--- src/rtl/fx_to_ft_pkg.sv ---
// Shared constants and types for the Q2.22 fixed-point to IEEE-754 single converter.
// The float layout struct matches the float-to-fixed block's view of the same word.
package fx_ft_pkg;

    localparam int unsigned FX_W     = 24;
    localparam int unsigned FRAC_W   = 22;
    localparam int unsigned FT_BIAS  = 127;
    // Biased exponent of the top magnitude bit: (FX_W-1) - FRAC_W + FT_BIAS.
    localparam int unsigned EXP_INIT = FX_W - 1 - FRAC_W + FT_BIAS;

    typedef enum logic [1:0] {
        IDLE,
        NORM,
        PACK
    } state_t;

    typedef struct packed {
        logic        sign;
        logic [7:0]  exp;
        logic [22:0] mant;
    } ft_t;

endpackage

--- src/rtl/fx_to_ft_if.sv ---
// Nios II multi-cycle custom-instruction handshake between the CPU side and the converter.
interface fx_to_ft_if;

    logic        clk_en;
    logic        start;
    logic [31:0] dataa;
    logic        done;
    logic [31:0] result;

    modport master (
        output clk_en,
        output start,
        output dataa,
        input  done,
        input  result
    );

    modport slave (
        input  clk_en,
        input  start,
        input  dataa,
        output done,
        output result
    );

endinterface

--- src/rtl/fx_to_ft.sv ---
// Serial Q2.22 fixed-point to IEEE-754 single converter: one normalising shift per cycle.
// Conversion is exact, so there is no rounding step.
module fx_to_ft
    import fx_ft_pkg::*;
(
    input  logic       clk,
    input  logic       reset,
    fx_to_ft_if.slave  bus
);

    state_t            r_state;
    logic              r_sign;
    logic [FX_W-1:0]   r_mag;
    logic [7:0]        r_exp;
    logic              r_zero;
    logic              r_done;
    logic [31:0]       r_result;

    logic [FX_W-1:0]   w_fx;
    logic [FX_W-1:0]   w_abs;
    ft_t               w_packed;
    logic              w_unused;

    assign w_fx     = bus.dataa[FX_W-1:0];
    assign w_unused = ^bus.dataa[31:FX_W];

    // The most negative input negates to itself, which is the correct unsigned magnitude.
    assign w_abs = w_fx[FX_W-1] ? -w_fx : w_fx;

    always_comb begin
        w_packed      = '0;
        w_packed.sign = r_sign;
        w_packed.exp  = r_exp;
        w_packed.mant = 23'(r_mag[FX_W-2:0]) << (24 - FX_W);
    end

    always_ff @(posedge clk or posedge reset) begin
        if (reset) begin
            r_state  <= IDLE;
            r_sign   <= 1'b0;
            r_mag    <= '0;
            r_exp    <= '0;
            r_zero   <= 1'b0;
            r_done   <= 1'b0;
            r_result <= '0;
        end else if (bus.clk_en) begin
            r_done <= 1'b0;
            unique case (r_state)
                IDLE: begin
                    if (bus.start) begin
                        r_sign  <= w_fx[FX_W-1];
                        r_mag   <= w_abs;
                        r_exp   <= 8'(EXP_INIT);
                        r_zero  <= 1'b0;
                        r_state <= NORM;
                    end
                end
                NORM: begin
                    if (r_mag == '0) begin
                        r_zero  <= 1'b1;
                        r_state <= PACK;
                    end else if (r_mag[FX_W-1]) begin
                        r_state <= PACK;
                    end else begin
                        r_mag <= r_mag << 1;
                        r_exp <= r_exp - 8'd1;
                    end
                end
                PACK: begin
                    r_result <= r_zero ? '0 : w_packed;
                    r_done   <= 1'b1;
                    r_state  <= IDLE;
                end
                default: r_state <= IDLE;
            endcase
        end
    end

    assign bus.done   = r_done;
    assign bus.result = r_result;

endmodule

--- src/flat_wrapper.sv ---
// flat-port wrapper written by rule: the top's interface ports become plain ports
module fx_to_ft_flat import fx_ft_pkg::*;
  (clk, reset, bus_clk_en, bus_start, bus_dataa, bus_done, bus_result);
  fx_to_ft_if bus_i ();
  input  logic clk;
  input  logic reset;
  input wire logic [$bits(bus_i.clk_en)-1:0] bus_clk_en;
  input wire logic [$bits(bus_i.start)-1:0] bus_start;
  input wire logic [$bits(bus_i.dataa)-1:0] bus_dataa;
  output wire logic [$bits(bus_i.done)-1:0] bus_done;
  output wire logic [$bits(bus_i.result)-1:0] bus_result;
  assign bus_i.clk_en = bus_clk_en;
  assign bus_i.start = bus_start;
  assign bus_i.dataa = bus_dataa;
  assign bus_done = bus_i.done;
  assign bus_result = bus_i.result;
  fx_to_ft u_core (.clk(clk), .reset(reset), .bus(bus_i));
endmodule
--- config.mk ---
export PLATFORM = ihp-sg13g2
export DESIGN_NAME = fx_to_ft_flat
export DESIGN_NICKNAME = d
export VERILOG_FILES = /design/src/rtl/fx_to_ft_pkg.sv /design/src/rtl/fx_to_ft_if.sv /design/src/rtl/fx_to_ft.sv /design/src/flat_wrapper.sv
export SDC_FILE = /design/constraint.sdc
export NUM_CORES = 1
export LEC_CHECK = 0
export ABC_AREA = 1
export BUFFER_PORTS_ARGS = -buffer_cell sg13g2_buf_2
export CORE_ASPECT_RATIO = 1.75
export CORE_UTILIZATION = 40
export CTS_CLUSTER_DIAMETER = 120
export CTS_CLUSTER_SIZE = 8
export DETAILED_ROUTE_END_ITERATION = 8
export MAX_ROUTING_LAYER = Metal4
export PLACE_DENSITY_LB_ADDON = 0.1
export SYNTH_ARGS = -nofsm -noshare
export SYNTH_HDL_FRONTEND = slang
export SYNTH_SLANG_ARGS = --single-unit
--- constraint.sdc ---
create_clock -name clk -period 1.7 [get_ports clk]
set_clock_uncertainty 0.05 [all_clocks]
set_input_delay 0.17 -clock clk [delete_from_list [all_inputs] [get_ports clk]]
set_output_delay 0.17 -clock clk [all_outputs]
set_load 0.05 [all_outputs]
Word-level counts from Yosys, hierarchy flattened

Cells that the tools add are included.

$add $sub $neg: 2
Eq/ne operators: 7
Muxes and demuxes: 18
Reductions and logical operators: 9

Operators by type and width:

| operator            | number |
|---|---|
| $mux 24             | 4 |
| $pmux 24 s2         | 1 |
| $mux 32             | 1 |
| $logic_not 24->1    | 1 |
| $mux 8              | 3 |
| $neg 24->24         | 1 |
| $pmux 8 s2          | 1 |
| $reduce_and 4->1    | 2 |
| $sub 8x1->8 const B | 1 |
| $mux 2              | 3 |
| $ne 2x2->1 const B  | 3 |
| $reduce_and 3->1    | 2 |
| $reduce_and 5->1    | 1 |
| $pmux 2 s2          | 1 |
| $mux 1              | 3 |
| $ne 3x1->1 const B  | 1 |
| $eq 2x1->1 const B  | 1 |
| $eq 2x2->1 const B  | 1 |
| $logic_not 2->1     | 1 |
| $ne 2x1->1 const B  | 1 |
| $pmux 1 s2          | 1 |
| $reduce_and 2->1    | 1 |
| $reduce_bool 2->1   | 1 |

Bits in registers: 69
Output and inout bits: 33
Logic and storage cells: 44

Logic depth before layout (Yosys ltp)

Gate-level depths: netlist (run 1).

Depth in word-level cells: 4
Mapped depth: 14
Gate-level depth less buffers: 13

Worst setup path after synthesis (run 1)

No wires, ideal clock.

Path type: input to register
Start point: input port bus_dataa[1]
End point: register u_core.r_mag[23]
Data arrival time: 1.339 ns
Slack: 0.183 ns
Stages: 9
Cells stage by stage: nor2_2 -> nand4_1 -> nor3_2 -> nand4_1 -> nor3_2 -> nand3_1 -> inv_1 -> nand4_1 -> a22oi_1

Cells in the longest elaborated chain, start to end: 4

Ends and longest elaborated chain:

| element              | line              | source |
|---|---|---|
| start, declared      | flat_wrapper.sv:9 | `input wire logic [$bits(bus_i.dataa)-1:0] bus_dataa;` |
| $neg 24->24          | fx_to_ft.sv:28    | `assign w_abs = w_fx[FX_W-1] ? -w_fx : w_fx;` |
| $mux 24              | fx_to_ft.sv:28    |  |
| $mux 24              | fx_to_ft.sv:50    | `if (bus.start) begin` |
| $pmux 24 s2          | fx_to_ft.sv:48    | `unique case (r_state)` |
| end signal, assigned | fx_to_ft.sv:52    | `r_mag <= w_abs;` |
| end signal, assigned | fx_to_ft.sv:65    | `r_mag <= r_mag << 1;` |
| end, declared        | fx_to_ft.sv:13    | `logic [FX_W-1:0] r_mag;` |

Every way passes these cells. The select of a mux whose other input is x is not followed.
A chain may end at the register's enable or synchronous reset.

Final worst setup path (run 1)

Start point: register u_core.r_mag[13]
End point: register u_core.r_mag[18]

Cells in the longest elaborated chain, start to end: 3

Ends and longest elaborated chain:

| element                           | line           | source |
|---|---|---|
| $logic_not 24->1                  | fx_to_ft.sv:59 | `if (r_mag == '0) begin` |
| $ne 2x2->1 (no source line)       | n/a            |  |
| $reduce_and 5->1 (no source line) | n/a            |  |

Every way passes these cells.

==> flow_metrics.py, run 1 <==
metrics = {
    "status": {
        "status": "finished with violations",
        "violations": "fanout limit",
    },
    "detailed_routing": {
        "postRouteAntennaNets": 0,
        "drc": 0,
        "first_iter_violations": 173,
        "vias": 3322,
        "post_drt_wl_per_cell_um": 23.9,
        "routed_wirelength_mm": 13.5,
        "drtPass1Iterations": 4,
        "via_per_inst": 5.86,
    },
    "placement": {
        "place.port_buffers": 60,
        "placed_cell_area_mm2": 0.00744,
        "gp_congestion": 0.632,
        "hpwl_mm": 10.7,
    },
    "power_and_ir_drop": {
        "vdd_ir_drop_max_mv": 7.49,
        "leakagePower_nw": 521,
        "report.power.total_mw": 7.71,
        "power_density_mw_per_mm2": 928,
    },
    "critical_path": {
        "crit_path_start_kind": "register",
        "rrSetupSlack_ps": 120,
        "end_kind": "register",
        "worst-endpoint-required_ps": 1810,
        "crit_type": "register to register",
        "ff2ff_path_depth": 13,
        "crit_fanout": 7,
        "r2r_start": "u_core.r_mag[13]",
        "rr_endpoint": "u_core.r_mag[18]",
        "worstPathArrival_ps": 1690,
    },
    "floorplanning": {
        "well_tap_count": 0,
        "io_pins": 69,
        "fp.coreArea_mm2": 0.0160,
        "num_rows": 44,
        "initial_core_util_pct": 41.1,
        "die_y_um": 205,
        "die-area_mm2": 0.0270,
        "die_x_um": 132,
    },
    "yosys": {
        "ys_seq_area_share_pct": 51.3,
        "synthFlopType": "dfrbpq_1",
        "syn_nets": 473,
        "yosys_warnings": 1,
        "synth.distinct_cells": 22,
        "synthCells": 437,
        "post_synth.cell_area_avg_um2": 15.1,
        "netlist_area_mm2": 0.00659,
        "ys_seq_elements": 69,
    },
    "cells_and_area": {
        "finalInstanceArea_mm2": 0.00831,
        "nets": 594,
        "fin_util_pct": 51.8,
        "multi_input_area_mm2": 0.00269,
        "diodes": 0,
        "area_delta_synth_final_pct": 26.0,
        "register_area_mm2": 0.00338,
        "drive_above_1_share_pct": 17.1,
        "n_fill_cell": 992,
    },
    "grt": {
        "grt_pass1_wl_mm": 21.9,
        "gr-total-overflow": 0,
        "antenna_found_initial": 0,
        "grt_pass1_vias": 3526,
        "grt_max_degree": 17,
        "track_usage_pct": 10.1,
    },
    "clock_network": {
        "clkTransAtPathRegs_ps": 30,
        "cts_tree": "done",
        "cts_max_path_buffers": 2,
        "hold_buffers": 0,
        "cts_max_level": 4,
        "cts_buffers": 17,
        "clock-sinks": 69,
        "cts_root_buf": "buf_8",
        "insertion_delay_ps": 290,
    },
    "timing": {
        "relSlewSlack_pct": 86.9,
        "max_freq_mhz": 634,
        "drv_fanout": 1,
        "setup-violations-final": 0,
        "finalSetupTns_ps": 0,
        "period_minus_slack_ps": 1580,
        "tightest_slew_ps": 327,
        "finalCritPeriodShare_pct": 92.7,
        "hold_viol_final": 0,
        "slew_viol_final": 0,
    },
    "min_path": {
        "hp-class": "primary input to register",
        "hold_start": "bus_dataa[22]",
        "hold_path_depth": 3,
        "hold_path_end": "u_core.r_mag[22]",
    },
    "job": {
        "max_cap_violations": 0,
    },
}
==> flip-flops by register name, indices dropped and copies added (netlist names) <==
signal             count
u_core.r_exp           8
u_core.r_state         2
u_core.bus.done        1
u_core.r_sign          1
u_core.bus.result     32
u_core.r_zero          1
u_core.r_mag          24
==> cell families (layout without fill, tap and decap cells) <==
kind of cell           Yosys count  in the layout  synth area share [%]
AO/OA/AOI/OAI                  116            116                  18.6
XOR/XNOR                         1              1                 0.220
buffers and inverters           90            220                  8.18
flip-flops                      69             69                  51.3
AND/OR/NAND/NOR                161            161                  21.7
==> critical path, stage by stage (launching register included) <==
cell and delay, ps:
dfrbpq_1 190, nor4_2 170, buf_1 110, nand4_1 140
nor2_1 90, nand2_1 60, nand2_1 50, inv_1 30
o21ai_1 80, buf_4 170, buf_1 80, buf_1 90
a21oi_1 40, a22oi_1 80
==> synth_stat cells, types with 5 or more instances <==
library cell	instances	area (um2)
nand4_1	6	65.3
a22oi_1	14	152
nand3_1	41	372
nor4_1	5	54.4
nor2_1	23	167
nand3b_1	9	114
a21o_1	33	419
buf_1	22	160
nand2_1	31	225
a21oi_1	40	363
a221oi_1	5	72.6
dfrbpq_1	69	3380
inv_1	67	365
o21ai_1	24	218
nor3_1	33	299
==> layout by cell type, fill, tap and decap left out, types with 2 or more instances in the layout <==
cell type / instances
inv_1: 78
buf_2: 71
dfrbpq_1: 69
buf_1: 51
nand3_1: 41
a21oi_1: 40
nor3_1: 33
a21o_1: 33
nand2_1: 31
o21ai_1: 24
nor2_1: 23
buf_16: 16
a22oi_1: 14
nand3b_1: 9
nand4_1: 6
a221oi_1: 5
and2_1: 4
nor4_1: 3
nor2b_1: 3
buf_4: 3
nor4_2: 2
nor2_2: 2
nor3_2: 2
nand2b_1: 2
==> through the flow <==
step	hold WS, ps	setup WS [ps]	cells
final	30.9	123	567
after global routing	34.6	-2.27	567
after CTS	20.1	22.1	564
after detailed placement	231	43.0	536
after global placement	228	62.0	536
after floorplan	212	67.8	437
==> layout make-up <==
| class | instances | area share, % |
|---|---|---|
| clock buffer | 17 | 9.02 |
| clock inverter | 11 | 0.721 |
| inverter | 67 | 4.39 |
| multi-input combinational | 278 | 32.4 |
| timing repair buffer | 125 | 12.7 |
| sequential | 69 | 40.7 |
==> what timing repair did <==
action / CTS / global route
setup buffers: 0 / 3
endpoints found under the setup margin: 0 / 17
gates resized for setup: 0 / 6
==> where the power goes <==
part           internal [mW]  switching (mW)
Combinational          0.759            1.45
Sequential              3.21           0.290
Clock                   1.43           0.574
Total                   5.39            2.32
==> worst max path at each step <==
stage	start	end	cells after the start
5_1_grt	u_core.r_mag[13]	u_core.r_mag[7]	12
3_3_place_gp	u_core.r_mag[13]	u_core.r_mag[5]	12
6_report	u_core.r_mag[13]	u_core.r_mag[18]	13
3_5_place_dp	u_core.r_mag[13]	u_core.r_mag[5]	12
4_1_cts	u_core.r_mag[13]	u_core.r_mag[5]	12
2_1_floorplan	reset	u_core.bus.done	1
==> metal layers <==
metal   up-vias  wire length (um)  GRT usage [%]
Metal5        -                 0              -
Metal4        0               301          0.139
Metal3       45              5400           10.4
Metal2     1466              7830           19.5
Metal1     1811                 -              -
Power figures use the tool's default switching activity.
==> inputs of run 2 (changes only) <==
--- a/config.mk
+++ b/config.mk
@@ -5,15 +5,14 @@
 export SDC_FILE = /design/constraint.sdc
 export NUM_CORES = 1
 export LEC_CHECK = 0
-export ABC_AREA = 1
 export BUFFER_PORTS_ARGS = -buffer_cell sg13g2_buf_2
 export CORE_ASPECT_RATIO = 1.75
 export CORE_UTILIZATION = 40
 export CTS_CLUSTER_DIAMETER = 120
-export CTS_CLUSTER_SIZE = 8
 export DETAILED_ROUTE_END_ITERATION = 8
 export MAX_ROUTING_LAYER = Metal4
 export PLACE_DENSITY_LB_ADDON = 0.1
+export REMOVE_ABC_BUFFERS = 1
 export SYNTH_ARGS = -nofsm -noshare
 export SYNTH_HDL_FRONTEND = slang
 export SYNTH_SLANG_ARGS = --single-unit
==> run 2 against run 1 <==
The flow still finishes with violations (fanout limit). Power is 0.59% higher. First-iteration DRC count rose by 13%. Core utilization is 1.5 points lower. Count of clock-buffer cells in the layout unchanged. Fmax increased by 4.8%. Cell count decreased by 1.8%. Via count rose by 2.3%. Area after synthesis increased by 5.8%. Hold slack improved by 12 ps. Critical path depth fell by 6. Largest cell class unchanged. Largest power group unchanged. Highest routed layer unchanged.
==> flow_metrics.py, run 2 <==
metrics = {
    "grt": {
        "antenna_found_initial": 0,
        "gr-total-overflow": 0,
        "grt_max_degree": 17,
        "grt_pass1_wl_mm": 23.1,
        "metal4_usage_pct": 0,
        "grtUsagemetal3_pct": 10.2,
        "grt_pass1_vias": 3450,
        "track_usage_pct": 10.2,
        "grt.busiest_layer": "Metal2",
        "grt_use_metal2_pct": 20.3,
    },
    "timing": {
        "relSlewSlack_pct": 86.1,
        "max_freq_mhz": 665,
        "finalCritPeriodShare_pct": 88.5,
        "slew_viol_final": 0,
        "tightest_slew_ps": 349,
        "setup-violations-final": 0,
        "rsz0062_at_grt": "no",
        "holdWs_ps": 43.2,
        "hold_viol_final": 0,
        "period_minus_slack_ps": 1500,
        "drv_fanout": 1,
    },
    "floorplanning": {
        "io_pins": 69,
        "die_x_um": 135,
        "num_rows": 45,
        "well_tap_count": 0,
        "die_y_um": 210,
        "fp.coreArea_mm2": 0.0169,
        "initial_core_util_pct": 41.3,
        "die-area_mm2": 0.0283,
    },
    "yosys": {
        "synth_comb_area_leader": "simple AND/OR/NAND/NOR gates",
        "netlist_area_mm2": 0.00697,
        "synth_common_cells": "69 x dfrbpq_1, 57 x o21ai_1, 36 x nand2_1",
        "synth_top_area_share_pct": 48.5,
        "ys_seq_area_share_pct": 48.5,
        "synth-simple-area-share_pct": 23.5,
        "synth.most_common_cell": "dfrbpq_1",
        "synth_top_cell_by_area": "dfrbpq_1",
        "synth.distinct_cells": 32,
        "yosys_warnings": 1,
        "post_synth.cell_area_avg_um2": 15.7,
        "synth-compound-area-share_pct": 17.1,
        "muxShareOfSynthArea_pct": 2.86,
        "synthTopCellsByArea": "dfrbpq_1 48%, o21ai_1 7.4%, nand2_1 3.7%",
        "synth_xor_area_share_pct": 1.67,
        "ys_seq_elements": 69,
        "synthFlopType": "dfrbpq_1",
        "synthCells": 443,
    },
    "power_and_ir_drop": {
        "report.power.total_mw": 7.75,
        "seq_power_share_pct": 45.6,
        "leakagePower_nw": 572,
        "pwr-share-clk_pct": 25.9,
        "combPwrFrac_pct": 28.5,
        "power_density_mw_per_mm2": 912,
        "p_sw_mw": 2.34,
        "p_sw_share_pct": 30.2,
        "vdd_ir_drop_max_mv": 9.80,
        "p_int_mw": 5.41,
    },
    "critical_path": {
        "crit_fanout": 7,
        "crit_top_cell": "buf_1",
        "crit_type": "register to register",
        "end_kind": "register",
        "crit_path_start_kind": "register",
        "crit_path_top_delay_cell": "dfrbpq_1",
        "cp_slowest_stage_delay_ps": 210,
        "path_cells": "nor4_2 -> nand4_1 -> o21ai_1 -> buf_1 -> buf_1 -> a221oi_1 -> a21oi_1",
        "ff2ff_path_depth": 7,
        "worstPathArrival_ps": 1630,
        "worst-endpoint-required_ps": 1820,
        "rrSetupSlack_ps": 200,
    },
    "cells_and_area": {
        "area_delta_synth_final_pct": 21.9,
        "diodes": 0,
        "largest_register_ffs": 32,
        "final_common_cell": "dfrbpq_1",
        "finalInstanceArea_mm2": 0.00850,
        "drive_above_1_share_pct": 16.0,
        "nets": 584,
        "n_fill_cell": 1005,
        "layout_common_cells": "69 x dfrbpq_1, 63 x buf_2, 57 x o21ai_1, 57 x buf_1, 39 x inv_1",
    },
    "detailed_routing": {
        "drc": 0,
        "via_per_inst": 6.10,
        "postRouteAntennaNets": 0,
        "vias": 3397,
        "routed_wirelength_mm": 14.5,
        "first_iter_violations": 196,
        "drtPass1Iterations": 4,
        "post_drt_wl_per_cell_um": 26.1,
    },
    "clock_network": {
        "hold_buffers": 0,
        "cts_tree": "done",
        "postCtsSetupRepairBufs": 0,
        "cts_buffers": 17,
        "cts_max_path_buffers": 2,
        "cts_resized": 0,
        "cts_root_buf": "buf_8",
        "clkTransAtPathRegs_ps": 30,
        "clock-sinks": 69,
        "cts_max_level": 4,
        "insertion_delay_ps": 300,
    },
    "min_path": {
        "hp-class": "primary input to register",
        "hold_path_depth": 2,
    },
    "job": {
        "max_cap_violations": 0,
    },
    "placement": {
        "gp_congestion": 0.638,
        "hpwl_mm": 11.4,
        "place.port_buffers": 60,
        "placed_cell_area_mm2": 0.00769,
    },
    "status": {
        "violations": "fanout limit",
        "status": "finished with violations",
    },
}
[run 2: cell count changes in the layout (fill, tap and decap cells not counted), sizes merged, moves of 5 or more]
cell    delta
inv       -39
o21ai     +33
nand3     -31
nand2b    +22
a21oi     -16
a21o      -13
mux2      +11
nor3       -8
nor4       +8
nand2      +5
nor2       -5
[run 2: routing by layer]
layer / vias to the layer above / routed length, um
Metal4: 0 / 301
Metal2: 1507 / 8570
Metal1: 1827 / -
Metal5: - / 0
Metal3: 63 / 5670
[run 2: path summary, 6_finish.rpt]
kind,endpoint,start
min,u_core.bus.done,bus_clk_en
max reg2reg,u_core.r_mag[6],u_core.r_mag[0]
max in group asynchronous,u_core.r_mag[17],reset
max,u_core.r_mag[6],u_core.r_mag[0]
min in group asynchronous,u_core.bus.done,reset
min reg2reg,u_core.bus.result[2],u_core.bus.result[2]
[run 2: logic make-up after synthesis]
group	count (synthesis)
compound gates	119
xor+xnor	8
buf+inv	63
flops	69
mux	11
simple gates	173
[run 2: final cells by class]
cell class	instances	area (um2)	area share, %
flip-flops and latches	69	3380	39.8
multi-input cells	311	3150	37.0
repair buffers	121	1010	11.9
clock buffers	17	749	8.82
inverters	28	152	1.79
clock inverters	11	59.9	0.705
[run 2: power by group through the flow]
stage / logic [mW] / registers [mW] / clock network (mW)
2_1_floorplan: 0.973 / 4.02 / 0
3_3_place_gp: 2.20 / 3.53 / 0
3_5_place_dp: 2.22 / 3.56 / 0
4_1_cts: 2.24 / 3.54 / 2.04
5_1_grt: 2.42 / 3.61 / 2.12
6_report: 2.21 / 3.53 / 2.01
[run 2: worst max-delay path, delay by kind of cell, from the launching register on]
family                 cells  cell delay (ps)
AOI/OAI and AO/OA          3              360
buffers and inverters      2              350
and+or+nand+nor            2              420
DFF                        1              210
[run 2: stage by stage]
stage	TNS [ps]	std cells	worst slack, ps	utilization, %
after floorplan	-14670	408	-346	-
after global placement	0	529	165	45.5
after detailed placement	0	529	176	45.5
after CTS	0	557	190	50.3
after global routing	0	557	34.1	50.3
final	0	557	196	50.3
==> inputs of run 3 (changes only) <==
==> constraint.sdc (replaced) <==
create_clock -name clk -period 1.7 [get_ports clk]
set_clock_uncertainty 0.05 [all_clocks]
set_input_delay 0.085 -clock clk [delete_from_list [all_inputs] [get_ports clk]]
set_output_delay 0.085 -clock clk [all_outputs]
set_load 0.05 [all_outputs]
==> run 3 against run 2 <==
The flow still finishes with violations (fanout limit). Die area unchanged. Non-clock buffer count unchanged. Critical path depth unchanged. Via count shrank 0.56%. Clock power barely moved. Largest power group unchanged.
==> flow_metrics.py, run 3 (same netlist as run 2, synthesis figures left out) <==
metrics = {
    "timing": {
        "rsz0062_at_grt": "no",
        "relSlewSlack_pct": 88.0,
        "slew_viol_final": 0,
        "hold_viol_final": 0,
        "drv_fanout": 1,
        "setup-violations-final": 0,
        "period_minus_slack_ps": 1520,
        "max_freq_mhz": 659,
        "finalCritPeriodShare_pct": 89.2,
        "tightest_slew_ps": 302,
    },
    "status": {
        "violations": "fanout limit",
        "status": "finished with violations",
    },
    "grt": {
        "track_usage_pct": 9.95,
        "grt_pass1_vias": 3468,
        "grt_pass1_wl_mm": 22.8,
        "antenna_found_initial": 0,
        "gr-total-overflow": 0,
        "grt_max_degree": 17,
    },
    "power_and_ir_drop": {
        "leakagePower_nw": 570,
        "vdd_ir_drop_max_mv": 6.76,
        "power_density_mw_per_mm2": 907,
        "report.power.total_mw": 7.76,
    },
    "cells_and_area": {
        "register_area_mm2": 0.00338,
        "final_common_cell": "dfrbpq_1",
        "layout_common_cells": "69 x dfrbpq_1, 62 x buf_2, 57 x o21ai_1, 53 x buf_1, 39 x inv_1",
        "final_cells": 557,
        "drive_above_1_share_pct": 16.3,
        "area_delta_synth_final_pct": 22.7,
        "largest_register_ffs": 32,
        "diodes": 0,
        "n_fill_cell": 1010,
        "nets": 584,
        "multi_input_area_mm2": 0.00316,
    },
    "floorplanning": {
        "num_rows": 45,
        "initial_core_util_pct": 41.3,
        "die_x_um": 135,
        "io_pins": 69,
        "fp.coreArea_mm2": 0.0169,
        "die_y_um": 210,
        "well_tap_count": 0,
        "die-area_mm2": 0.0283,
    },
    "job": {
        "max_cap_violations": 0,
    },
    "detailed_routing": {
        "vias": 3378,
        "metal4_length_um": 295,
        "drc": 0,
        "first_iter_violations": 154,
        "postRouteAntennaNets": 0,
        "routed_wirelength_mm": 14.4,
        "post_drt_wl_per_cell_um": 25.8,
        "drtPass1Iterations": 4,
        "via_per_inst": 6.06,
        "wl_metal3_mm": 5.42,
        "wl_metal2_mm": 8.67,
    },
    "critical_path": {
        "crit_path_start_kind": "register",
        "worst-endpoint-required_ps": 1820,
        "crit_type": "register to register",
        "crit_fanout": 7,
        "end_kind": "register",
        "worstPathArrival_ps": 1640,
        "rrSetupSlack_ps": 180,
    },
    "clock_network": {
        "clkTransAtPathRegs_ps": 30,
        "cts_max_level": 4,
        "cts_root_buf": "buf_8",
        "cts_buffers": 17,
        "clock-sinks": 69,
        "insertion_delay_ps": 290,
        "postCtsSetupRepairBufs": 0,
        "cts_tree": "done",
        "cts_max_path_buffers": 2,
    },
    "placement": {
        "place.port_buffers": 60,
        "gp_congestion": 0.642,
        "placedCellCount": 526,
        "hpwl_mm": 11.3,
    },
    "min_path": {
        "hp-class": "primary input to asynchronous set/reset pin",
    },
}
==> run 3: what timing repair did <==
action | CTS | global route
resized for setup | 0 | 2
hold buffers | 3 | 0
endpoints found under the hold margin | 3 | 0
endpoints found under the setup margin | 0 | 7
==> run 3: worst max-delay path, cell delays in order (launching register included) <==
cell,delay [ps]
dfrbpq_1,200
nor4_2,230
nand4_1,210
o21ai_1,160
buf_1,150
buf_1,170
or3_1,120
a21o_1,100
==> run 3: through the flow <==
stage / setup WS [ps] / instance area [um2] / utilization, % / TNS (ps) / hold WS [ps]
final: 184 / 8560 / 50.6 / 0 / 28.8
after global routing: 10.6 / 8560 / 50.6 / 0 / 7.39
after CTS: 179 / 8550 / 50.6 / 0 / 16.1
after detailed placement: 196 / 7690 / 45.5 / 0 / 225
after global placement: 222 / 7690 / 45.5 / 0 / 220
after floorplan: -346 / 6680 / - / -14670 / 117
==> run 3: routing by layer <==
layer   share of wire, %  GRT usage [%]  vias to the layer above
Metal5                 0              -                        -
Metal4               2.0              0                        0
Metal3                38           9.95                       50
Metal2                60           19.9                     1498
Metal1                 -              -                     1830
==> run 3: worst paths after layout <==
check,startpoint,endpoint,cells past startpoint
worst min-delay path,reset,u_core.bus.result[22],2
worst max register to register,u_core.r_mag[0],u_core.r_exp[2],7
min in group clk,bus_dataa[12],u_core.r_mag[12],4
max in group asynchronous,reset,u_core.r_mag[18],4
worst min register to register,u_core.bus.result[25],u_core.bus.result[25],2
worst max-delay path,u_core.r_mag[0],u_core.r_exp[2],7
==> run 3: final cells by class <==
| cell class | count | area share [%] |
|---|---|---|
| Clock buffer | 17 | 8.76 |
| Timing Repair Buffer | 121 | 12.4 |
| Sequential cell | 69 | 39.5 |
| Inverter | 28 | 1.78 |
| Multi-Input combinational cell | 311 | 36.9 |
| Clock inverter | 11 | 0.700 |
==> run 3: power breakdown <==
group	switching, mW	internal, mW
clock	0.587	1.43
combinational	1.40	0.825
sequential	0.345	3.18
